This run uses the IHP SG13G2 PDK with a modified .lib file. The gates' delay, capacitance and power values were changed, so the results differ from those of the original IHP SG13G2. The other PDK files (.lef, .gds, wire RC) are unchanged.

--- src/rtl/spi_pkg.sv ---
// Shared definitions for the SPI frame controller: defaults, FSM encoding,
// and the start-request admission check.
package spi_pkg;

    localparam int DEPTH_DEFAULT    = 8;
    localparam int CS_SETUP_DEFAULT = 4;
    localparam int CS_HOLD_DEFAULT  = 4;

    // Width of the shared setup/hold cycle timer
    localparam int TIMER_W = 8;

    typedef enum logic [2:0] {
        ST_IDLE    = 3'd0,
        ST_SETUP   = 3'd1,
        ST_SEND    = 3'd2,
        ST_WAIT_RX = 3'd3,
        ST_HOLD    = 3'd4
    } state_t;

    // A frame may start only if it asks for at least one byte and the
    // FIFO already holds every byte it will send.
    function automatic logic len_ok(input logic [3:0] len, input logic [3:0] count);
        return (len != 4'd0) && (len <= count);
    endfunction

endpackage

--- src/rtl/spi_tx_fifo.sv ---
// First-word fall-through TX byte FIFO. The head entry is always visible
// on o_rd_data; i_rd pops it. Writes while full and reads while empty are
// ignored.
module spi_tx_fifo #(
    parameter int DEPTH = 8
) (
    input  logic                       i_clk,
    input  logic                       i_rst_n,
    input  logic                       i_wr,
    input  logic [7:0]                 i_wr_data,
    input  logic                       i_rd,
    output logic [7:0]                 o_rd_data,
    output logic                       o_full,
    output logic [$clog2(DEPTH):0]     o_count
);

    localparam int AW = $clog2(DEPTH);
    localparam int CW = AW + 1;

    logic [7:0]    mem_q [DEPTH];
    logic [AW-1:0] wr_ptr_q, wr_ptr_d;
    logic [AW-1:0] rd_ptr_q, rd_ptr_d;
    logic [CW-1:0] count_q, count_d;
    logic          wr_ok;
    logic          rd_ok;

    // Qualify requests and compute next pointers/occupancy; pointers wrap naturally
    always_comb begin
        wr_ok    = i_wr && !o_full;
        rd_ok    = i_rd && (count_q != '0);
        wr_ptr_d = wr_ok ? wr_ptr_q + AW'(1) : wr_ptr_q;
        rd_ptr_d = rd_ok ? rd_ptr_q + AW'(1) : rd_ptr_q;
        count_d  = count_q;
        unique case ({wr_ok, rd_ok})
            2'b10:   count_d = count_q + CW'(1);
            2'b01:   count_d = count_q - CW'(1);
            default: count_d = count_q;
        endcase
    end

    // Pointer and occupancy registers; reset empties the FIFO
    always_ff @(posedge i_clk or negedge i_rst_n) begin
        if (!i_rst_n) begin
            wr_ptr_q <= '0;
            rd_ptr_q <= '0;
            count_q  <= '0;
        end else begin
            wr_ptr_q <= wr_ptr_d;
            rd_ptr_q <= rd_ptr_d;
            count_q  <= count_d;
        end
    end

    // Storage array; contents need no reset since the pointers define validity
    always_ff @(posedge i_clk) begin
        if (wr_ok) begin
            mem_q[wr_ptr_q] <= i_wr_data;
        end
    end

    assign o_rd_data = mem_q[rd_ptr_q];
    assign o_full    = (count_q == CW'(DEPTH));
    assign o_count   = count_q;

endmodule

--- src/rtl/spi_frame_ctrl.sv ---
// SPI frame controller: buffers TX bytes, and on request frames i_Len bytes
// with chip select, handing one byte at a time to an external byte engine
// and forwarding each received byte.
module spi_frame_ctrl
    import spi_pkg::*;
#(
    parameter int DEPTH    = DEPTH_DEFAULT,
    parameter int CS_SETUP = CS_SETUP_DEFAULT,
    parameter int CS_HOLD  = CS_HOLD_DEFAULT
) (
    input  logic       i_clk,
    input  logic       i_rst_n,
    input  logic       i_Wr_En,
    input  logic [7:0] i_Wr_Data,
    output logic       o_Full,
    output logic [3:0] o_Count,
    input  logic       i_Start,
    input  logic [3:0] i_Len,
    output logic       o_Busy,
    output logic       o_Done,
    output logic       o_Err,
    output logic [7:0] o_Spi_Data,
    output logic       o_Spi_Valid,
    input  logic       i_Spi_Ready,
    input  logic [7:0] i_Spi_Rx_Data,
    input  logic       i_Spi_Rx_Valid,
    output logic [7:0] o_Rx_Data,
    output logic       o_Rx_Valid,
    output logic       o_CS_n
);

    localparam int CW = $clog2(DEPTH) + 1;

    state_t               state_q, state_d;
    logic [TIMER_W-1:0]   timer_q, timer_d;
    logic [3:0]           rem_q, rem_d;
    logic                 err_q, err_d;
    logic                 done_q, done_d;
    logic                 rx_valid_q, rx_valid_d;
    logic [7:0]           rx_data_q, rx_data_d;
    logic                 fifo_pop;
    logic [CW-1:0]        fifo_count;

    spi_tx_fifo #(.DEPTH(DEPTH)) u_tx_fifo (
        .i_clk     (i_clk),
        .i_rst_n   (i_rst_n),
        .i_wr      (i_Wr_En),
        .i_wr_data (i_Wr_Data),
        .i_rd      (fifo_pop),
        .o_rd_data (o_Spi_Data),
        .o_full    (o_Full),
        .o_count   (fifo_count)
    );

    assign o_Count = 4'(fifo_count);

    // State and datapath registers; reset aborts any frame with no done pulse
    always_ff @(posedge i_clk or negedge i_rst_n) begin
        if (!i_rst_n) begin
            state_q    <= ST_IDLE;
            timer_q    <= '0;
            rem_q      <= '0;
            err_q      <= 1'b0;
            done_q     <= 1'b0;
            rx_valid_q <= 1'b0;
            rx_data_q  <= '0;
        end else begin
            state_q    <= state_d;
            timer_q    <= timer_d;
            rem_q      <= rem_d;
            err_q      <= err_d;
            done_q     <= done_d;
            rx_valid_q <= rx_valid_d;
            rx_data_q  <= rx_data_d;
        end
    end

    // Next-state logic: admission, CS setup/hold timing, byte/RX sequencing
    always_comb begin
        state_d    = state_q;
        timer_d    = timer_q;
        rem_d      = rem_q;
        err_d      = 1'b0;
        done_d     = 1'b0;
        rx_valid_d = 1'b0;
        rx_data_d  = rx_data_q;
        unique case (state_q)
            ST_IDLE: begin
                if (i_Start) begin
                    if (len_ok(i_Len, o_Count)) begin
                        state_d = ST_SETUP;
                        rem_d   = i_Len;
                        timer_d = '0;
                    end else begin
                        err_d = 1'b1;
                    end
                end
            end
            ST_SETUP: begin
                // Timer runs 0..CS_SETUP so the first byte is offered CS_SETUP+1 cycles after CS falls
                if (timer_q == TIMER_W'(CS_SETUP)) begin
                    state_d = ST_SEND;
                end else begin
                    timer_d = timer_q + TIMER_W'(1);
                end
            end
            ST_SEND: begin
                if (i_Spi_Ready) begin
                    state_d = ST_WAIT_RX;
                end
            end
            ST_WAIT_RX: begin
                if (i_Spi_Rx_Valid) begin
                    rx_data_d  = i_Spi_Rx_Data;
                    rx_valid_d = 1'b1;
                    rem_d      = rem_q - 4'd1;
                    if (rem_q == 4'd1) begin
                        state_d = ST_HOLD;
                        timer_d = '0;
                    end else begin
                        state_d = ST_SEND;
                    end
                end
            end
            ST_HOLD: begin
                if (timer_q == TIMER_W'(CS_HOLD - 1)) begin
                    state_d = ST_IDLE;
                    done_d  = 1'b1;
                end else begin
                    timer_d = timer_q + TIMER_W'(1);
                end
            end
            default: state_d = ST_IDLE;
        endcase
    end

    // Moore outputs decoded from the current state
    always_comb begin
        o_Spi_Valid = (state_q == ST_SEND);
        fifo_pop    = (state_q == ST_SEND) && i_Spi_Ready;
        o_CS_n      = (state_q == ST_IDLE);
        o_Busy      = (state_q != ST_IDLE);
        o_Err       = err_q;
        o_Done      = done_q;
        o_Rx_Valid  = rx_valid_q;
        o_Rx_Data   = rx_data_q;
    end

endmodule

--- config.mk ---
export PLATFORM = ihp-sg13g2
export DESIGN_NAME = spi_frame_ctrl
export DESIGN_NICKNAME = d
export VERILOG_FILES = /design/src/rtl/spi_pkg.sv /design/src/rtl/spi_tx_fifo.sv /design/src/rtl/spi_frame_ctrl.sv
export SDC_FILE = /design/constraint.sdc
export NUM_CORES = 1
export LEC_CHECK = 0
export ABC_AREA = 1
export BUFFER_PORTS_ARGS = -buffer_cell sg13g2_buf_2
export CAP_MARGIN = 20
export CELL_PAD_IN_SITES_DETAIL_PLACEMENT = 1
export CELL_PAD_IN_SITES_GLOBAL_PLACEMENT = 2
export CORE_MARGIN = 35
export CORE_UTILIZATION = 39
export DETAILED_ROUTE_END_ITERATION = 10
export HOLD_SLACK_MARGIN = 0.12
export LIB_FILES = /design/modified/sg13g2_stdcell_typ_1p20V_25C.lib
export PLACE_DENSITY = 0.78
export SYNTH_ARGS = -nofsm -noshare
export SYNTH_HDL_FRONTEND = slang
export SYNTH_HIERARCHICAL = 1
export SYNTH_SLANG_ARGS = --single-unit
--- constraint.sdc ---
create_clock -name i_clk -period 0.8 [get_ports i_clk]
set_clock_uncertainty 0.05 [all_clocks]
set_input_delay 0.16 -clock i_clk [delete_from_list [all_inputs] [get_ports i_clk]]
set_output_delay 0.16 -clock i_clk [all_outputs]
set_load 0.02 [all_outputs]
--- ihp-sg13g2_excerpts/config.mk ---
# From ihp-sg13g2/config.mk (excerpt)
# The design's config.mk overrides what is set with ?=.
export DONT_USE_CELLS += \
sg13g2_lgcp_1 \
sg13g2_sighold \
sg13g2_slgcp_1 \
sg13g2_dfrbp_2
export IO_PLACER_V ?= Metal2
export IO_PLACER_H ?= Metal3
export MIN_ROUTING_LAYER    ?= Metal2
export MAX_ROUTING_LAYER    ?= Metal5
--- ihp-sg13g2_excerpts/tech.lef ---
# From ihp-sg13g2/lef/sg13g2_tech.lef (excerpt)
LAYER Metal2
  TYPE ROUTING ;
  DIRECTION VERTICAL ;
  PITCH 0.48 ;
  WIDTH 0.20 ;
END Metal2
LAYER Metal3
  TYPE ROUTING ;
  DIRECTION HORIZONTAL ;
  PITCH 0.42 ;
  WIDTH 0.20 ;
END Metal3
LAYER Metal4
  TYPE ROUTING ;
  DIRECTION VERTICAL ;
  PITCH 0.48 ;
  WIDTH 0.20 ;
END Metal4
LAYER Metal5
  TYPE ROUTING ;
  DIRECTION HORIZONTAL ;
  PITCH 0.42 ;
  WIDTH 0.20 ;
END Metal5
# From ihp-sg13g2/lef/sg13g2_stdcell.lef (excerpt)
SITE CoreSite
  CLASS CORE ;
  SIZE 0.48 BY 3.78 ;
END CoreSite
--- ihp-sg13g2_excerpts/setRC.tcl ---
# From ihp-sg13g2/setRC.tcl (excerpt)
# kohm/um and pF/um, for estimates until the routed wires are extracted.
set_layer_rc -layer Metal2 -resistance 2.53519E-03 -capacitance 1.69121E-04
set_layer_rc -layer Metal3 -resistance 1.54329E-03 -capacitance 1.82832E-04
set_layer_rc -layer Metal4 -resistance 6.31424E-04 -capacitance 1.66454E-04
set_layer_rc -layer Metal5 -resistance 6.84051E-04 -capacitance 8.57431E-05
set_wire_rc -signal -resistance 2.07259E-03 -capacitance 1.73072E-04
set_wire_rc -clock -resistance 2.48603E-03 -capacitance 1.44812E-04
--- ihp-sg13g2_excerpts/modified/cells.lib ---
/* modified .lib: these are not the original PDK's values */
/* An excerpt, not the whole library; the values are the modified ones that the flow read. Cells:
   for some kinds of gate, the type with the most instances after synthesis of run 1. Some cells of
   the worst setup path after synthesis of run 1 are included. Some of that path's arcs have their
   delay table, with only the index points near the path's slews and loads. Where several tables fit
   an arc's edges, the slowest sets its delay; tables that set no delay on this path are left out.
   The other tables are samples, cut to their first index points. Everything else is left out. */
/* /design/modified/sg13g2_stdcell_typ_1p20V_25C.lib (modified) */
library (sg13g2_stdcell_typ_1p20V_25C) {
  delay_model : table_lookup;
  capacitive_load_unit (1,pf);
  leakage_power_unit : "1pW";
  time_unit : "1ns";
  voltage_unit : "1V";
  input_threshold_pct_fall : 50;
  input_threshold_pct_rise : 50;
  nom_voltage : 1.2;
  output_threshold_pct_fall : 50;
  output_threshold_pct_rise : 50;
  slew_lower_threshold_pct_fall : 20;
  slew_lower_threshold_pct_rise : 20;
  slew_upper_threshold_pct_fall : 80;
  slew_upper_threshold_pct_rise : 80;
  power_lut_template (POWER_7x7ds1) {
    variable_1 : input_transition_time;
    variable_2 : total_output_net_capacitance;
  }
  lu_table_template (TIMING_DELAY_7x7ds1) {
    variable_1 : input_net_transition;
    variable_2 : total_output_net_capacitance;
  }
  power_lut_template (passive_POWER_7x1ds1) {
    variable_1 : input_transition_time;
  }
  cell (sg13g2_a21oi_1) {
    area : 9.072;
    cell_leakage_power : 49.2251;
    pin (Y) {
      direction : "output";
      function : "!((A1*A2)+B1)";
      max_capacitance : 0.3;
      internal_power () {
        related_pin : "B1";
        rise_power (POWER_7x7ds1) {
          index_1 ("0.0186, 0.0966");
          index_2 ("0.001, 0.0234");
          values ( \
            "0.00149925, 0.00179838", \
            "0.00145951, 0.00163201" \
          );
        }
      }
    }
    pin (A1) {
      direction : "input";
      capacitance : 0.00337559;
    }
    pin (A2) {
      direction : "input";
      capacitance : 0.00341543;
    }
    pin (B1) {
      direction : "input";
      capacitance : 0.00322368;
    }
  }
  cell (sg13g2_a221oi_1) {
    area : 14.5152;
    pin (Y) {
      direction : "output";
      function : "!((A1*A2)+(B1*B2)+C1)";
      max_capacitance : 0.3;
      timing () {
        related_pin : "A1";
        timing_sense : negative_unate;
        timing_type : combinational;
        when : "(A2 * !B1 * !B2 * !C1)";
        cell_fall (TIMING_DELAY_7x7ds1) {
          index_1 ("0.0186, 0.0966");
          index_2 ("0.001, 0.0234");
          values ( \
            "0.036431, 0.107495", \
            "0.0620758, 0.137401" \
          );
        }
      }
    }
    pin (A1) {
      direction : "input";
      capacitance : 0.00332254;
    }
    pin (A2) {
      direction : "input";
      capacitance : 0.00336277;
    }
    pin (B1) {
      direction : "input";
      capacitance : 0.00327547;
    }
    pin (B2) {
      direction : "input";
      capacitance : 0.00338306;
    }
    pin (C1) {
      direction : "input";
      capacitance : 0.00319861;
    }
  }
  cell (sg13g2_a22oi_1) {
    area : 10.8486;
    pin (Y) {
      direction : "output";
      function : "!((A1*A2)+(B1*B2))";
      max_capacitance : 0.3;
      timing () {
        related_pin : "B2";
        timing_sense : negative_unate;
        timing_type : combinational;
        when : "(A1 * !A2)";
        cell_rise (TIMING_DELAY_7x7ds1) {
          index_1 ("0.0186, 0.0966");
          index_2 ("0.001, 0.0234, 0.039");
          values ( \
            "0.0347025, 0.128717, 0.19265", \
            "0.05447, 0.153824, 0.218004" \
          );
        }
      }
    }
    pin (A1) {
      direction : "input";
      capacitance : 0.00347604;
    }
    pin (A2) {
      direction : "input";
      capacitance : 0.00346717;
    }
    pin (B1) {
      direction : "input";
      capacitance : 0.00340241;
    }
    pin (B2) {
      direction : "input";
      capacitance : 0.00337724;
    }
  }
  cell (sg13g2_and2_1) {
    area : 9.072;
    cell_leakage_power : 89.4465;
    pin (X) {
      direction : "output";
      function : "(A*B)";
      max_capacitance : 0.3;
      timing () {
        related_pin : "A";
        timing_sense : positive_unate;
        timing_type : combinational;
        cell_rise (TIMING_DELAY_7x7ds1) {
          index_1 ("0.0186, 0.0966, 0.174");
          index_2 ("0.001, 0.0234, 0.039");
          values ( \
            "0.0437563, 0.0891541, 0.117998", \
            "0.0650016, 0.111042, 0.139836", \
            "0.0789433, 0.125529, 0.154472" \
          );
        }
      }
    }
    pin (A) {
      direction : "input";
      capacitance : 0.00203405;
    }
    pin (B) {
      direction : "input";
      capacitance : 0.0020289;
    }
  }
  cell (sg13g2_buf_1) {
    area : 7.2576;
    cell_leakage_power : 49.6426;
    pin (X) {
      direction : "output";
      function : "A";
      max_capacitance : 0.3;
      timing () {
        related_pin : "A";
        timing_sense : positive_unate;
        timing_type : combinational;
        cell_rise (TIMING_DELAY_7x7ds1) {
          index_1 ("0.0186, 0.0966, 0.174");
          index_2 ("0.001, 0.0234, 0.039");
          values ( \
            "0.0273355, 0.0634233, 0.0873901", \
            "0.0456359, 0.0820754, 0.106081", \
            "0.0570834, 0.0939284, 0.117889" \
          );
        }
      }
    }
    pin (A) {
      direction : "input";
      capacitance : 0.00196915;
    }
  }
  cell (sg13g2_dfrbpq_1) {
    area : 48.9888;
    cell_leakage_power : 342.046;
    pin (Q) {
      direction : "output";
      function : "IQ";
      max_capacitance : 0.3;
      timing () {
        related_pin : "CLK";
        timing_sense : non_unate;
        timing_type : rising_edge;
        cell_rise (TIMING_DELAY_7x7ds1) {
          index_1 ("0.0186, 0.0966");
          index_2 ("0.001, 0.0234");
          values ( \
            "0.0812822, 0.115209", \
            "0.100819, 0.135045" \
          );
        }
      }
    }
    pin (CLK) {
      direction : "input";
      capacitance : 0.00235423;
      internal_power () {
        rise_power (passive_POWER_7x1ds1) {
          index_1 ("0.0186, 0.0966");
          values ( \
            "0.00839557, 0.00810198" \
          );
        }
      }
    }
    pin (D) {
      direction : "input";
      capacitance : 0.00120668;
    }
    pin (RESET_B) {
      direction : "input";
      capacitance : 0.00432366;
    }
    ff (IQ,IQN) {
      clear : "RESET_B'";
      clocked_on : "CLK";
      next_state : "D";
    }
  }
  cell (sg13g2_inv_1) {
    area : 5.4432;
    cell_leakage_power : 40.322;
    pin (Y) {
      direction : "output";
      function : "!(A)";
      max_capacitance : 0.3;
    }
    pin (A) {
      direction : "input";
      capacitance : 0.00229396;
    }
  }
  cell (sg13g2_inv_2) {
    area : 7.2576;
    pin (Y) {
      direction : "output";
      function : "!(A)";
      max_capacitance : 0.6;
      timing () {
        related_pin : "A";
        timing_sense : negative_unate;
        timing_type : combinational;
        cell_fall (TIMING_DELAY_7x7ds1) {
          index_1 ("0.0186, 0.0966");
          index_2 ("0.001, 0.0468");
          values ( \
            "0.0153995, 0.0637835", \
            "0.0304541, 0.104352" \
          );
        }
      }
    }
    pin (A) {
      direction : "input";
      capacitance : 0.0045399;
    }
  }
  cell (sg13g2_mux2_1) {
    area : 18.144;
    cell_leakage_power : 103.462;
    pin (X) {
      direction : "output";
      function : "(!S*A0)+(S*A1)";
      max_capacitance : 0.3;
      timing () {
        related_pin : "A0";
        timing_sense : positive_unate;
        timing_type : combinational;
        cell_rise (TIMING_DELAY_7x7ds1) {
          index_1 ("0.0186, 0.0966, 0.174");
          index_2 ("0.001, 0.0234, 0.039");
          values ( \
            "0.037326, 0.070691, 0.0916632", \
            "0.0541046, 0.0876269, 0.108645", \
            "0.0655224, 0.0994666, 0.120552" \
          );
        }
      }
    }
    pin (A0) {
      direction : "input";
      capacitance : 0.00283616;
    }
    pin (A1) {
      direction : "input";
      capacitance : 0.0029423;
    }
    pin (S) {
      direction : "input";
      capacitance : 0.00515132;
    }
  }
  cell (sg13g2_nand2_1) {
    area : 7.2576;
    cell_leakage_power : 43.0602;
    pin (Y) {
      direction : "output";
      function : "!(A*B)";
      max_capacitance : 0.3;
      timing () {
        related_pin : "A";
        timing_sense : negative_unate;
        timing_type : combinational;
        cell_rise (TIMING_DELAY_7x7ds1) {
          index_1 ("0.0186, 0.0966, 0.174");
          index_2 ("0.001, 0.0234");
          values ( \
            "0.0149939, 0.0573278", \
            "0.0288457, 0.0854786", \
            "0.0357583, 0.107783" \
          );
        }
      }
    }
    pin (A) {
      direction : "input";
      capacitance : 0.00294365;
    }
    pin (B) {
      direction : "input";
      capacitance : 0.00303768;
    }
  }
  cell (sg13g2_nor2_1) {
    area : 7.2576;
    cell_leakage_power : 38.1448;
    pin (Y) {
      direction : "output";
      function : "!(A+B)";
      max_capacitance : 0.3;
      timing () {
        related_pin : "B";
        timing_sense : negative_unate;
        timing_type : combinational;
        cell_rise (TIMING_DELAY_7x7ds1) {
          index_1 ("0.0186, 0.0966, 0.174");
          index_2 ("0.001, 0.0234, 0.039");
          values ( \
            "0.0180763, 0.0856208, 0.131568", \
            "0.0297423, 0.103626, 0.149624", \
            "0.0360438, 0.120589, 0.167244" \
          );
        }
      }
      internal_power () {
        related_pin : "B";
        rise_power (POWER_7x7ds1) {
          index_1 ("0.0186, 0.0966");
          index_2 ("0.001, 0.0234, 0.039");
          values ( \
            "0.00203968, 0.00242118, 0.00242347", \
            "0.00196351, 0.00218989, 0.00222233" \
          );
        }
      }
    }
    pin (A) {
      direction : "input";
      capacitance : 0.00307109;
    }
    pin (B) {
      direction : "input";
      capacitance : 0.00294825;
    }
  }
  cell (sg13g2_o21ai_1) {
    area : 9.072;
    cell_leakage_power : 68.3856;
    pin (Y) {
      direction : "output";
      function : "!((A1+A2)*B1)";
      max_capacitance : 0.3;
      timing () {
        related_pin : "A1";
        timing_sense : negative_unate;
        timing_type : combinational;
        cell_rise (TIMING_DELAY_7x7ds1) {
          index_1 ("0.0186, 0.0966");
          index_2 ("0.001, 0.0234, 0.039");
          values ( \
            "0.0340892, 0.11405, 0.168802", \
            "0.0486276, 0.130576, 0.185473" \
          );
        }
      }
    }
    pin (A1) {
      direction : "input";
      capacitance : 0.00306811;
    }
    pin (A2) {
      direction : "input";
      capacitance : 0.00303995;
    }
    pin (B1) {
      direction : "input";
      capacitance : 0.00292076;
    }
  }
  cell (sg13g2_tiehi) {
    area : 7.2576;
    cell_leakage_power : 25.5491;
    pin (L_HI) {
      direction : "output";
      function : "1";
    }
  }
  cell (sg13g2_xnor2_1) {
    area : 14.5152;
    cell_leakage_power : 79.8545;
    pin (Y) {
      direction : "output";
      function : "!(A^B)";
      max_capacitance : 0.3;
      timing () {
        related_pin : "A";
        timing_sense : non_unate;
        timing_type : combinational;
        cell_rise (TIMING_DELAY_7x7ds1) {
          index_1 ("0.0186, 0.0966, 0.174");
          index_2 ("0.001, 0.0234, 0.039");
          values ( \
            "0.0310058, 0.106257, 0.157518", \
            "0.0467045, 0.124592, 0.176061", \
            "0.0564569, 0.140429, 0.192343" \
          );
        }
      }
    }
    pin (A) {
      direction : "input";
      capacitance : 0.00584666;
    }
    pin (B) {
      direction : "input";
      capacitance : 0.00529184;
    }
  }
}
Results with the modified .lib:
# --- Use of the excerpt's cells after synthesis of run 1 ---
synth_cells_by_type:
  columns: ["cell_type", "count", "total_area_um2"]
  rows:
  - ["nor2_1", 113, 820.1]
  - ["dfrbpq_1", 100, 4898.9]
  - ["a21oi_1", 62, 562.5]
  - ["o21ai_1", 47, 426.4]
  - ["nand2_1", 44, 319.3]
  - ["inv_1", 44, 239.5]
  - ["mux2_1", 11, 199.6]
  - ["xnor2_1", 11, 159.7]
  - ["a221oi_1", 10, 145.2]
  - ["buf_1", 7, 50.8]
  - ["a22oi_1", 4, 43.4]
  - ["inv_2", 2, 14.5]
  - ["and2_1", 1, 9.1]
  - ["tiehi", 1, 7.3]
  - ["types not in the excerpt (18)", 105, 1168.5]
  - ["total", 562, 9064.6]

# --- Worst setup path after synthesis of run 1, arc by arc ---
# OpenSTA, ideal clock, no wires.
synth_path_start:
  kind: "flip-flop to output port"
  launch_clk_at_ns: 0.0000
synth_path_arcs:
  columns: ["cell_type", "arc", "edges", "input_slew_ns", "load_cap_pF", "arc_delay_ns"]
  rows:
  - ["dfrbpq_1", "CLK to Q", "rise to rise", 0.0000, 0.0135, 0.0956]
  - ["inv_2", "A to Y", "rise to fall", 0.0340, 0.0247, 0.0460]
  - ["nor2_1", "B to Y", "fall to rise", 0.0403, 0.0107, 0.0512]
  - ["buf_1", "A to X", "rise to rise", 0.0550, 0.0335, 0.0876]
  - ["a221oi_1", "A1 to Y", "rise to fall", 0.0794, 0.0033, 0.0641]
  - ["a22oi_1", "B2 to Y", "fall to rise", 0.0540, 0.0200, 0.1255]
synth_capture:
  arrival_time_ns: 0.4700
  required_time_ns: 0.5900
  slack_ns: 0.1200

Results with the modified .lib:
==> reports/metrics.cfg, run 1 <==
[clocking]
clk_pin_slew_ns=0.01
clk_latency_ns=0.15
htree_levels=4
cts_buffers=17
cts_tree=built
clockBufferDepth=2
cts_root_buf=buf_8
cts.sink_count=100

[worst_setup_path]
start_kind=register
slowest_stage=dfrbpq_2
cp_slowest_stage_delay_ns=0.10
reg2regPathDepth=9
critPathArrivalTime_ns=0.65
worstSetupEndpointType=primary output
crit_top_cell=buf_2
crit_chain=buf_2 > buf_8 > o21ai_1 > nor2_2 > a221oi_1 > a22oi_1 > buf_2
cp.required_ns=0.59
path_class=reg -> out
cp_max_fo=6

[route]
drt_wl_total_mm=22.0
drc=0
drt_iter0_markers=202
wl_per_cell_um=26.7
metal2Wirelength_mm=13.3
antenna_left=0
vias_per_cell=5.57
wl_metal4_um=685
vias=4589
wl_metal3_mm=7.96
dr.pass1.iters=4

[timing]
grt_setup_unrepaired=yes
relSlewSlack=0.912
finalCritPeriodShare=1.07
drv_fanout=1
max_freq_mhz=1170
final_hold_viol_count=0
final_max_slew_viol_count=0
setup_violations=8
worst_slew_pin_slew_ns=0.220
hold_slack_ns=0.116
period_needed_ns=0.857
setup_ws_ns=-0.0567

[floorplanning]
core_area_um2=22400
die_h_um=222
ioPinCount=53
fp.dieArea_um2=49500
start_util=0.404
die_w_um=222
rows=39
tapCellCount=0

[global_route]
grt_pass1_vias=4893
antenna_found_initial=0
grt-ovfl-total=0
grt_first_pass_wirelength_mm=33.5
grtUsageTotal=0.0594
grt_max_degree=17

[finish]
syn_to_final_growth_pct=39.2
final_core_util=0.563
drive_gt1_frac=0.191
diodes=0
fin_nets=840

[logic_synthesis]
synth_cells=562
syn_avg_cell_area_um2=16.1
synth_top_cells_by_area=dfrbpq_1, nor2_1, a21oi_1
synth_seq_cells=100
synth_top_area_frac=0.540
ys_types=32
synth_area_um2=9060
seq_area_frac_synth=0.540
yosysTopAreaCell=dfrbpq_1
ys_warn_count=4

[job]
drv_cap=0

[placement]
hpwl_mm=15.7
port_buffers=52
place.gp.congestion=0.496
place_ws_ns=-0.000292

[pwr]
p_per_area_nw_per_um2=1780
ir_drop_uv=25800
leakage_uw=0.291

[outcome]
outcome=complete, but fails checks
violations=fanout limit, setup timing

[min_path]
hold_class=reg -> reg
worstHoldPathCells=2

power breakdown:
group / switching (uW) / internal (uW)
sequential: 1030 / 7630
combinational: 4780 / 4670
clock: 1400 / 3010
kinds of logic (layout without fill, tap and decap cells):
logic type	after synthesis	count (layout)	synth area share
multiplexers	11	11	0.0220
flip-flops	100	100	0.540
other	1	64	0.000801
AO/OA/AOI/OAI	132	132	0.144
AND/OR/NAND/NOR	240	240	0.218
XOR/XNOR	11	11	0.0176
buffers and inverters	67	266	0.0572
final timing paths:
path | to | start | slack [ns]
setup reg to reg | u_tx_fifo/mem_q[2][3] | u_tx_fifo/o_count[2] | 0.07
min in group asynchronous | state_q[1] | i_rst_n | 0.28
hold reg to reg | u_tx_fifo/mem_q[6][7] | u_tx_fifo/mem_q[6][7] | 0.12
max in group asynchronous | u_tx_fifo/rd_ptr_q[2] | i_rst_n | 0.22
hold / removal | u_tx_fifo/mem_q[6][7] | u_tx_fifo/mem_q[6][7] | 0.12
setup / recovery | o_Spi_Data[4] | u_tx_fifo/rd_ptr_q[0] | -0.06
cells in the mapped netlist (all sizes together):
cell type	instances
nor2b	33
a22oi	4
nand2	51
o21ai	47
a21o	3
nand3b	3
xnor2	11
tiehi	1
mux2	11
nand3	8
buf	17
nor4	3
a221oi	10
and2	1
nor2	125
dfrbpq	100
nand4	2
a21oi	68
nor3	10
inv	50
nand2b	4
sequential cells by signal, indices dropped and copies added (netlist names):
register,flops
u_tx_fifo/o_count,4
timer_q,8
o_Rx_Valid,1
state_q,3
o_Err,1
u_tx_fifo/mem_q,64
o_Done,1
u_tx_fifo/wr_ptr_q,3
u_tx_fifo/rd_ptr_q,3
rem_q,4
o_Rx_Data,8
area by class of cell:
cell class                 instances  area, um^2
tie                               64         464
fill                            1497        9810
timing repair buffer             187        2370
inverter                          50         321
clock inverter                    12        65.3
clock buffer                      17         749
sequential                       100        4900
multi-input combinational        394        3750
worst max-delay path: cells and delay by family (launching register included):
kind | cells | cell delay (ns)
AO/OA/AOI/OAI | 3 | 0.23
buffers and inverters | 3 | 0.15
AND/OR/NAND/NOR | 1 | 0.02
flip-flops | 1 | 0.10
stage by stage:
| step | TNS, ns | total power (uW) | instances | area, um^2 |
|---|---|---|---|---|
| 4_1_cts | -0.403 | 22200 | 815 | 12400 |
| 5_1_grt | -0.738 | 24000 | 824 | 12600 |
| 2_1_floorplan | 0 | 13000 | 625 | 9520 |
| 3_3_place_gp | 0 | 15300 | 706 | 10100 |
| 3_5_place_dp | -0.000292 | 15500 | 706 | 10100 |
| 6_report | -0.253 | 22500 | 824 | 12600 |
layer usage:
metal,up-vias,track usage,part of all wire
Metal5,-,0,0.00027
Metal4,4,0.000353,0.031
Metal3,89,0.0803,0.36
Metal2,2107,0.166,0.61
Metal1,2389,-,-
what timing repair did:
action	CTS	global route
endpoints found under the setup margin	8	22
cloned	0	0
setup buffers	3	9
hold buffers	77	0
gates resized for setup	39	17
pin swaps	8	13
endpoints found under the hold margin	73	0
cell usage in the layout (no fill, tap or decap), types with 4 or more instances in the layout:
master / netlist / layout
a221oi_1: 10 / 10
nor2b_1: 30 / 29
nor2_2: 12 / 19
buf_1: 7 / 33
nand2_2: 7 / 12
inv_4: 3 / 6
nor2b_2: 3 / 4
buf_2: 5 / 66
a22oi_1: 4 / 4
o21ai_1: 47 / 47
nor2_1: 113 / 106
a21oi_2: 6 / 11
buf_16: 0 / 18
a21oi_1: 62 / 57
nor3_1: 8 / 8
buf_8: 5 / 7
dlygate4sd3_1: 0 / 77
xnor2_1: 11 / 11
inv_1: 44 / 53
nand2_1: 44 / 39
mux2_1: 11 / 11
nand3_1: 8 / 8
tiehi: 1 / 64
dfrbpq_1: 100 / 98
(Power assumes the default switching activity.)
==> inputs of run 2 (changes only) <==
PLACE_DENSITY = default   (was 0.78)
PLACE_DENSITY_LB_ADDON = 0.1   (was default)
Results with the modified .lib:
==> reports/metrics.cfg, run 2 (same netlist as run 1, synthesis figures left out) <==
[finish]
final_core_util=0.562  ; about the same
largest-register=u_tx_fifo/mem_q
largest_register_ffs=64  ; unchanged
drive_gt1_frac=0.174  ; -0.0163
instances_no_fill=838  ; +1.7%
final_common_cell=nor2_1
fin_nets=854  ; +1.7%
final_cell_mix=nor2_1, dfrbpq_1, dlygate4sd3_1, buf_2, tiehi
diodes=0  ; unchanged
stdcell_area_um2=12600  ; about the same
syn_to_final_growth_pct=39.2  ; about the same

[placement]
hpwl_mm=15.5  ; -1.5%
place.gp.congestion=0.489  ; -1.4%
dp.cells=704  ; -0.28%
port_buffers=52  ; unchanged
place_ws_ns=0.0457  ; +0.0460 ns
place_area_um2=10100  ; -0.14%

[pwr]
ir_drop_uv=35700  ; +38%
p_per_area_nw_per_um2=1770  ; -0.82%
finalPower_uw=22300  ; -0.85%
leakage_uw=0.286  ; -1.7%

[clocking]
cts_tree=built
clk_latency_ns=0.14  ; about the same
cts_root_buf=buf_8
htree_levels=4  ; unchanged
cts_buffers=17  ; unchanged
cts.sink_count=100  ; unchanged
clk_pin_slew_ns=0.01  ; about the same
clockBufferDepth=2  ; unchanged

[timing]
setup_ws_ns=-0.0499  ; +0.00685 ns
finalCritPeriodShare=1.06  ; -0.00856
final_hold_viol_count=0  ; unchanged
worst_slew_pin_slew_ns=0.205  ; -0.0151 ns
relSlewSlack=0.918  ; +0.00601
grt_setup_unrepaired=yes
setup_violations=8  ; unchanged
max_freq_mhz=1180  ; +0.81%
final_max_slew_viol_count=0  ; unchanged
period_needed_ns=0.850  ; -0.00685 ns
drv_fanout=1  ; unchanged

[min_path]
worstHoldPathCells=2  ; unchanged
worstHoldStart=u_tx_fifo/mem_q[5][4]
hold_class=reg -> reg

[worst_setup_path]
path_class=reg -> out
r2r_end=o_Rx_Data[0]
cp-startpoint=u_tx_fifo/rd_ptr_q[1]
start_kind=register
reg2regPathDepth=6  ; -3
endpoint=o_Spi_Data[4]
critPathArrivalTime_ns=0.64  ; about the same
cp.required_ns=0.59  ; about the same
worstSetupEndpointType=primary output
r2r-start=state_q[0]
cp_max_fo=6  ; unchanged
rrSetupSlack_ns=0.07  ; about the same

[floorplanning]
die_h_um=222  ; unchanged
core_area_um2=22400  ; unchanged
ioPinCount=53  ; unchanged
start_util=0.404  ; unchanged
rows=39  ; unchanged
fp.dieArea_um2=49500  ; unchanged
tapCellCount=0  ; unchanged
die_w_um=222  ; unchanged

[global_route]
grt-ovfl-total=0  ; unchanged
grt_first_pass_wirelength_mm=32.8  ; -2.2%
grt_max_degree=17  ; unchanged
antenna_found_initial=0  ; unchanged
grtUsageTotal=0.0579  ; -0.00157
grt_pass1_vias=4898  ; +0.10%

[route]
wl_metal3_mm=7.62  ; -4.3%
drt_wl_total_mm=21.4  ; -2.9%
vias_per_cell=5.50  ; -1.2%
wl_per_cell_um=25.5  ; -4.5%
dr.pass1.iters=4  ; unchanged
vias=4612  ; +0.50%
metal2Wirelength_mm=13.2  ; -0.78%
drc=0  ; unchanged
drt_iter0_markers=229  ; +13%
antenna_left=0  ; unchanged
wl_metal4_um=509  ; -26%

[job]
drv_cap=0  ; unchanged

[outcome]
violations=fanout limit, setup timing
outcome=complete, but fails checks

==> run 2: changes by cell type in the layout (fill, tap and decap cells not counted), sizes merged <==
cell         delta
buf             +5
dlygate4sd3     +9
==> run 2: worst min path at each step <==
stage / end
finish: u_tx_fifo/mem_q[5][4]
global route: rem_q[3]
CTS: u_tx_fifo/mem_q[5][4]
detailed placement: u_tx_fifo/rd_ptr_q[1]
global placement: u_tx_fifo/rd_ptr_q[1]
floorplan: u_tx_fifo/rd_ptr_q[1]
==> run 2: report_power, final <==
| part | internal [uW] | total (uW) | switching [uW] |
|---|---|---|---|
| clock network | 3010 | 4400 | 1380 |
| logic | 4620 | 9390 | 4770 |
| registers | 7630 | 8540 | 912 |
==> run 2: cell type report <==
cell class                 instances  area [um^2]
timing repair buffer             201         2430
clock inverter                    12         65.3
sequential                       100         4900
multi-input combinational        394         3690
clock buffer                      17          749
inverter                          50          318
tie                               64          464
fill                            1526         9810
==> run 2: per-layer routing <==
| layer | global-route usage | part of all wire |
|---|---|---|
| Metal4 | 0.000971 | 0.024 |
| Metal3 | 0.0766 | 0.36 |
| Metal5 | 0 | 0 |
| Metal2 | 0.163 | 0.62 |
==> run 2: timing repair <==
action	4_1_cts	5_1_grt
hold buffers	86	0
resized for setup	20	13
pin swaps	4	10
setup buffers	5	14
hold endpoints to repair	84	0
setup endpoints to repair	8	25
==> run 2: critical path, stage by stage (launching register included) <==
cell and delay, ns:
dfrbpq_2 0.10, inv_4 0.03, nor2_1 0.03, buf_2 0.06, a221oi_1 0.14, a22oi_1 0.08, buf_2 0.06
==> run 2: through the flow <==
| stage | setup TNS (ns) | hold slack, ns |
|---|---|---|
| floorplan | 0 | 0.0900 |
| global placement | 0 | 0.0971 |
| detailed placement | 0 | 0.0990 |
| CTS | -0.144 | 0.120 |
| global route | -0.618 | 0.126 |
| finish | -0.199 | 0.121 |
==> inputs of run 3 (changes only) <==
CORE_UTILIZATION = 43   (was 39)
CTS_BUF_LIST = sg13g2_buf_16   (was default)
SYNTH_HIERARCHICAL = default   (was 1)
clock period = 1 ns   (was 0.8 ns; I/O delays follow)
Results with the modified .lib:
==> reports/metrics.cfg, run 3 <==
[finish]
stdcell_area_um2=12000  ; -5.2%
final_cell_mix=dfrbpq_1, nor2_1, inv_1, tiehi, dlygate4sd3_1
drive_gt1_frac=0.169  ; -0.00480
n_fill_cell=1357  ; -11%
final_common_cell=dfrbpq_1
syn_to_final_growth_pct=30.2
fin_nets=801  ; -6.2%
largest-register=u_tx_fifo.mem_q
diodes=0  ; unchanged
largest_register_ffs=64  ; unchanged

[global_route]
grtUsageTotal=0.0585  ; +0.000643
antenna_found_initial=0  ; unchanged
grt_pass1_vias=4733  ; -3.4%
grt_max_degree=17  ; unchanged
grt_first_pass_wirelength_mm=32.5  ; -0.97%
grt-ovfl-total=0  ; unchanged

[timing]
final_hold_viol_count=0  ; unchanged
relSlewSlack=0.925  ; +0.00639
period_needed_ns=0.936
tns_ns=0  ; +0.199 ns
setup_violations=0  ; -8
worst_slew_pin_slew_ns=0.189  ; -0.0160 ns
finalCritPeriodShare=0.936
setup_ws_ns=0.0638  ; +0.114 ns
drv_fanout=1  ; unchanged
final_max_slew_viol_count=0  ; unchanged
max_freq_mhz=1070

[route]
vias_per_cell=5.57  ; +1.2%
drc=0  ; unchanged
vias=4370  ; -5.2%
dr.pass1.iters=4  ; unchanged
wl_per_cell_um=26.0  ; +2.0%
wl_metal4_um=137  ; -73%
drt_wl_total_mm=20.4  ; -4.4%
metal2Wirelength_mm=11.6  ; -13%
wl_metal3_mm=8.71  ; +14%
drt_iter0_markers=174  ; -24%
antenna_left=0  ; unchanged

[worst_setup_path]
cp_max_fo=7  ; +1
reg2regPathDepth=10  ; +4
critPathArrivalTime_ns=0.69  ; +0.05 ns
cp.required_ns=0.75  ; +0.16 ns
r2r_end=u_tx_fifo.mem_q[1][7]
rrSetupSlack_ns=0.11  ; +0.04 ns
path_class=reg -> out
r2r-start=u_tx_fifo.o_count[2]
start_kind=register
worstSetupEndpointType=primary output

[floorplanning]
core_area_um2=20400  ; -9.0%
rows=37  ; -5.1%
tapCellCount=0  ; unchanged
start_util=0.450  ; +0.0464
die_w_um=216  ; -2.8%
die_h_um=216  ; -2.8%
fp.dieArea_um2=46800  ; -5.5%
ioPinCount=53  ; unchanged

[min_path]
min_to=u_tx_fifo.mem_q[1][3]
worstHoldStart=u_tx_fifo.mem_q[1][3]
hold_class=reg -> reg
worstHoldPathCells=2  ; unchanged

[logic_synthesis]
ys.flop_type=dfrbpq_1
yosysTopAreaCell=dfrbpq_1
syn_avg_cell_area_um2=16.4  ; +2.0%
synth_seq_cells=100  ; unchanged
synth.most_common_cell=dfrbpq_1
yosys-top-cells-count=dfrbpq_1, nor2_1, inv_1, o21ai_1, nand2_1
seq_area_frac_synth=0.533  ; -0.00758
synth_top_area_frac=0.533  ; -0.00758
ys_warn_count=1  ; -3
ys_types=32  ; unchanged
synth_area_um2=9190  ; +1.4%
synth_top_cells_by_area=dfrbpq_1, nor2_1, o21ai_1
synth_cells=559  ; -0.53%

[outcome]
violations=fanout limit
outcome=complete, but fails checks

[clocking]
clk_latency_ns=0.10  ; -0.04 ns
clockBufferDepth=2  ; unchanged
cts.sink_count=100  ; unchanged
cts_buffers=17  ; unchanged
postCtsSetupRepairBufs=0  ; -5
cts_root_buf=buf_16
htree_levels=4  ; unchanged
cts_tree=built
clk_pin_slew_ns=0.01  ; about the same

[job]
drv_cap=0  ; unchanged

[placement]
hpwl_mm=15.2  ; -2.0%
port_buffers=52  ; unchanged
place.gp.congestion=0.515  ; +5.2%
place_ws_ns=0.142  ; +0.0967 ns
place_area_um2=10100  ; -0.21%

[pwr]
p_per_area_nw_per_um2=1440  ; -19%
ir_drop_uv=19000  ; -47%
leakage_uw=0.248  ; -13%

-- run 3: worst max-delay path by stage --
stage,start,endpoint,slack [ns],depth (start not counted)
finish,u_tx_fifo.rd_ptr_q[1],o_Spi_Data[0],0.06,6
global route,u_tx_fifo.rd_ptr_q[1],o_Spi_Data[7],-0.002,7
CTS,u_tx_fifo.rd_ptr_q[0],o_Spi_Data[0],0.03,6
detailed placement,i_Wr_En,u_tx_fifo.mem_q[5][4],0.14,8
global placement,u_tx_fifo.rd_ptr_q[0],o_Spi_Data[3],0.15,7
floorplan,u_tx_fifo.rd_ptr_q[1],o_Spi_Data[0],0.28,7
-- run 3: logic make-up after synthesis --
logic type / share of synthesized area
DFF: 0.533
muxes: 0.0276
buffers and inverters: 0.0797
AOI/OAI and AO/OA: 0.154
xor gates and xnor gates: 0.0126
and+or+nand+nor: 0.192
other: 0.000789
-- run 3: metal layers --
layer   part of all wire  global-route usage
Metal2              0.57               0.148
Metal3              0.43              0.0915
Metal4            0.0067                   0
Metal5                 0                   0
-- run 3: repair_timing --
item                       in CTS  in global routing
hold endpoints to repair       61                  0
hold buffers                   62                  0
gates resized for setup         0                  7
setup endpoints to repair       0                  7
-- run 3: layout make-up --
type                       count  area, um^2  area share
tie                           64         464      0.0388
multi-input combinational    371        3560       0.298
clock buffer                  17         771      0.0644
inverter                      67         412      0.0344
clock inverter                12        65.3     0.00546
timing repair buffer         154        1790       0.150
sequential                   100        4900       0.409
-- run 3: report_power, final --
part	switching, uW	internal, uW
Sequential	714	6090
Combinational	3550	3230
Clock	1120	2500
Total	5390	11800
-- run 3: through the flow --
stage	power [uW]	utilization	instances	hold slack [ns]
2_1_floorplan	10400	-	622	0.0904
4_1_cts	17200	0.585	785	0.121
3_5_place_dp	12200	0.495	694	0.100
3_3_place_gp	11900	0.495	694	0.0978
5_1_grt	18300	0.586	785	0.124
6_report	17200	0.586	785	0.117
-- run 3: critical path: stages (launching register included) --
cell,delay (ns)
dfrbpq_1,0.10
inv_2,0.06
buf_1,0.09
buf_1,0.10
a221oi_1,0.14
a21oi_1,0.04
buf_2,0.06
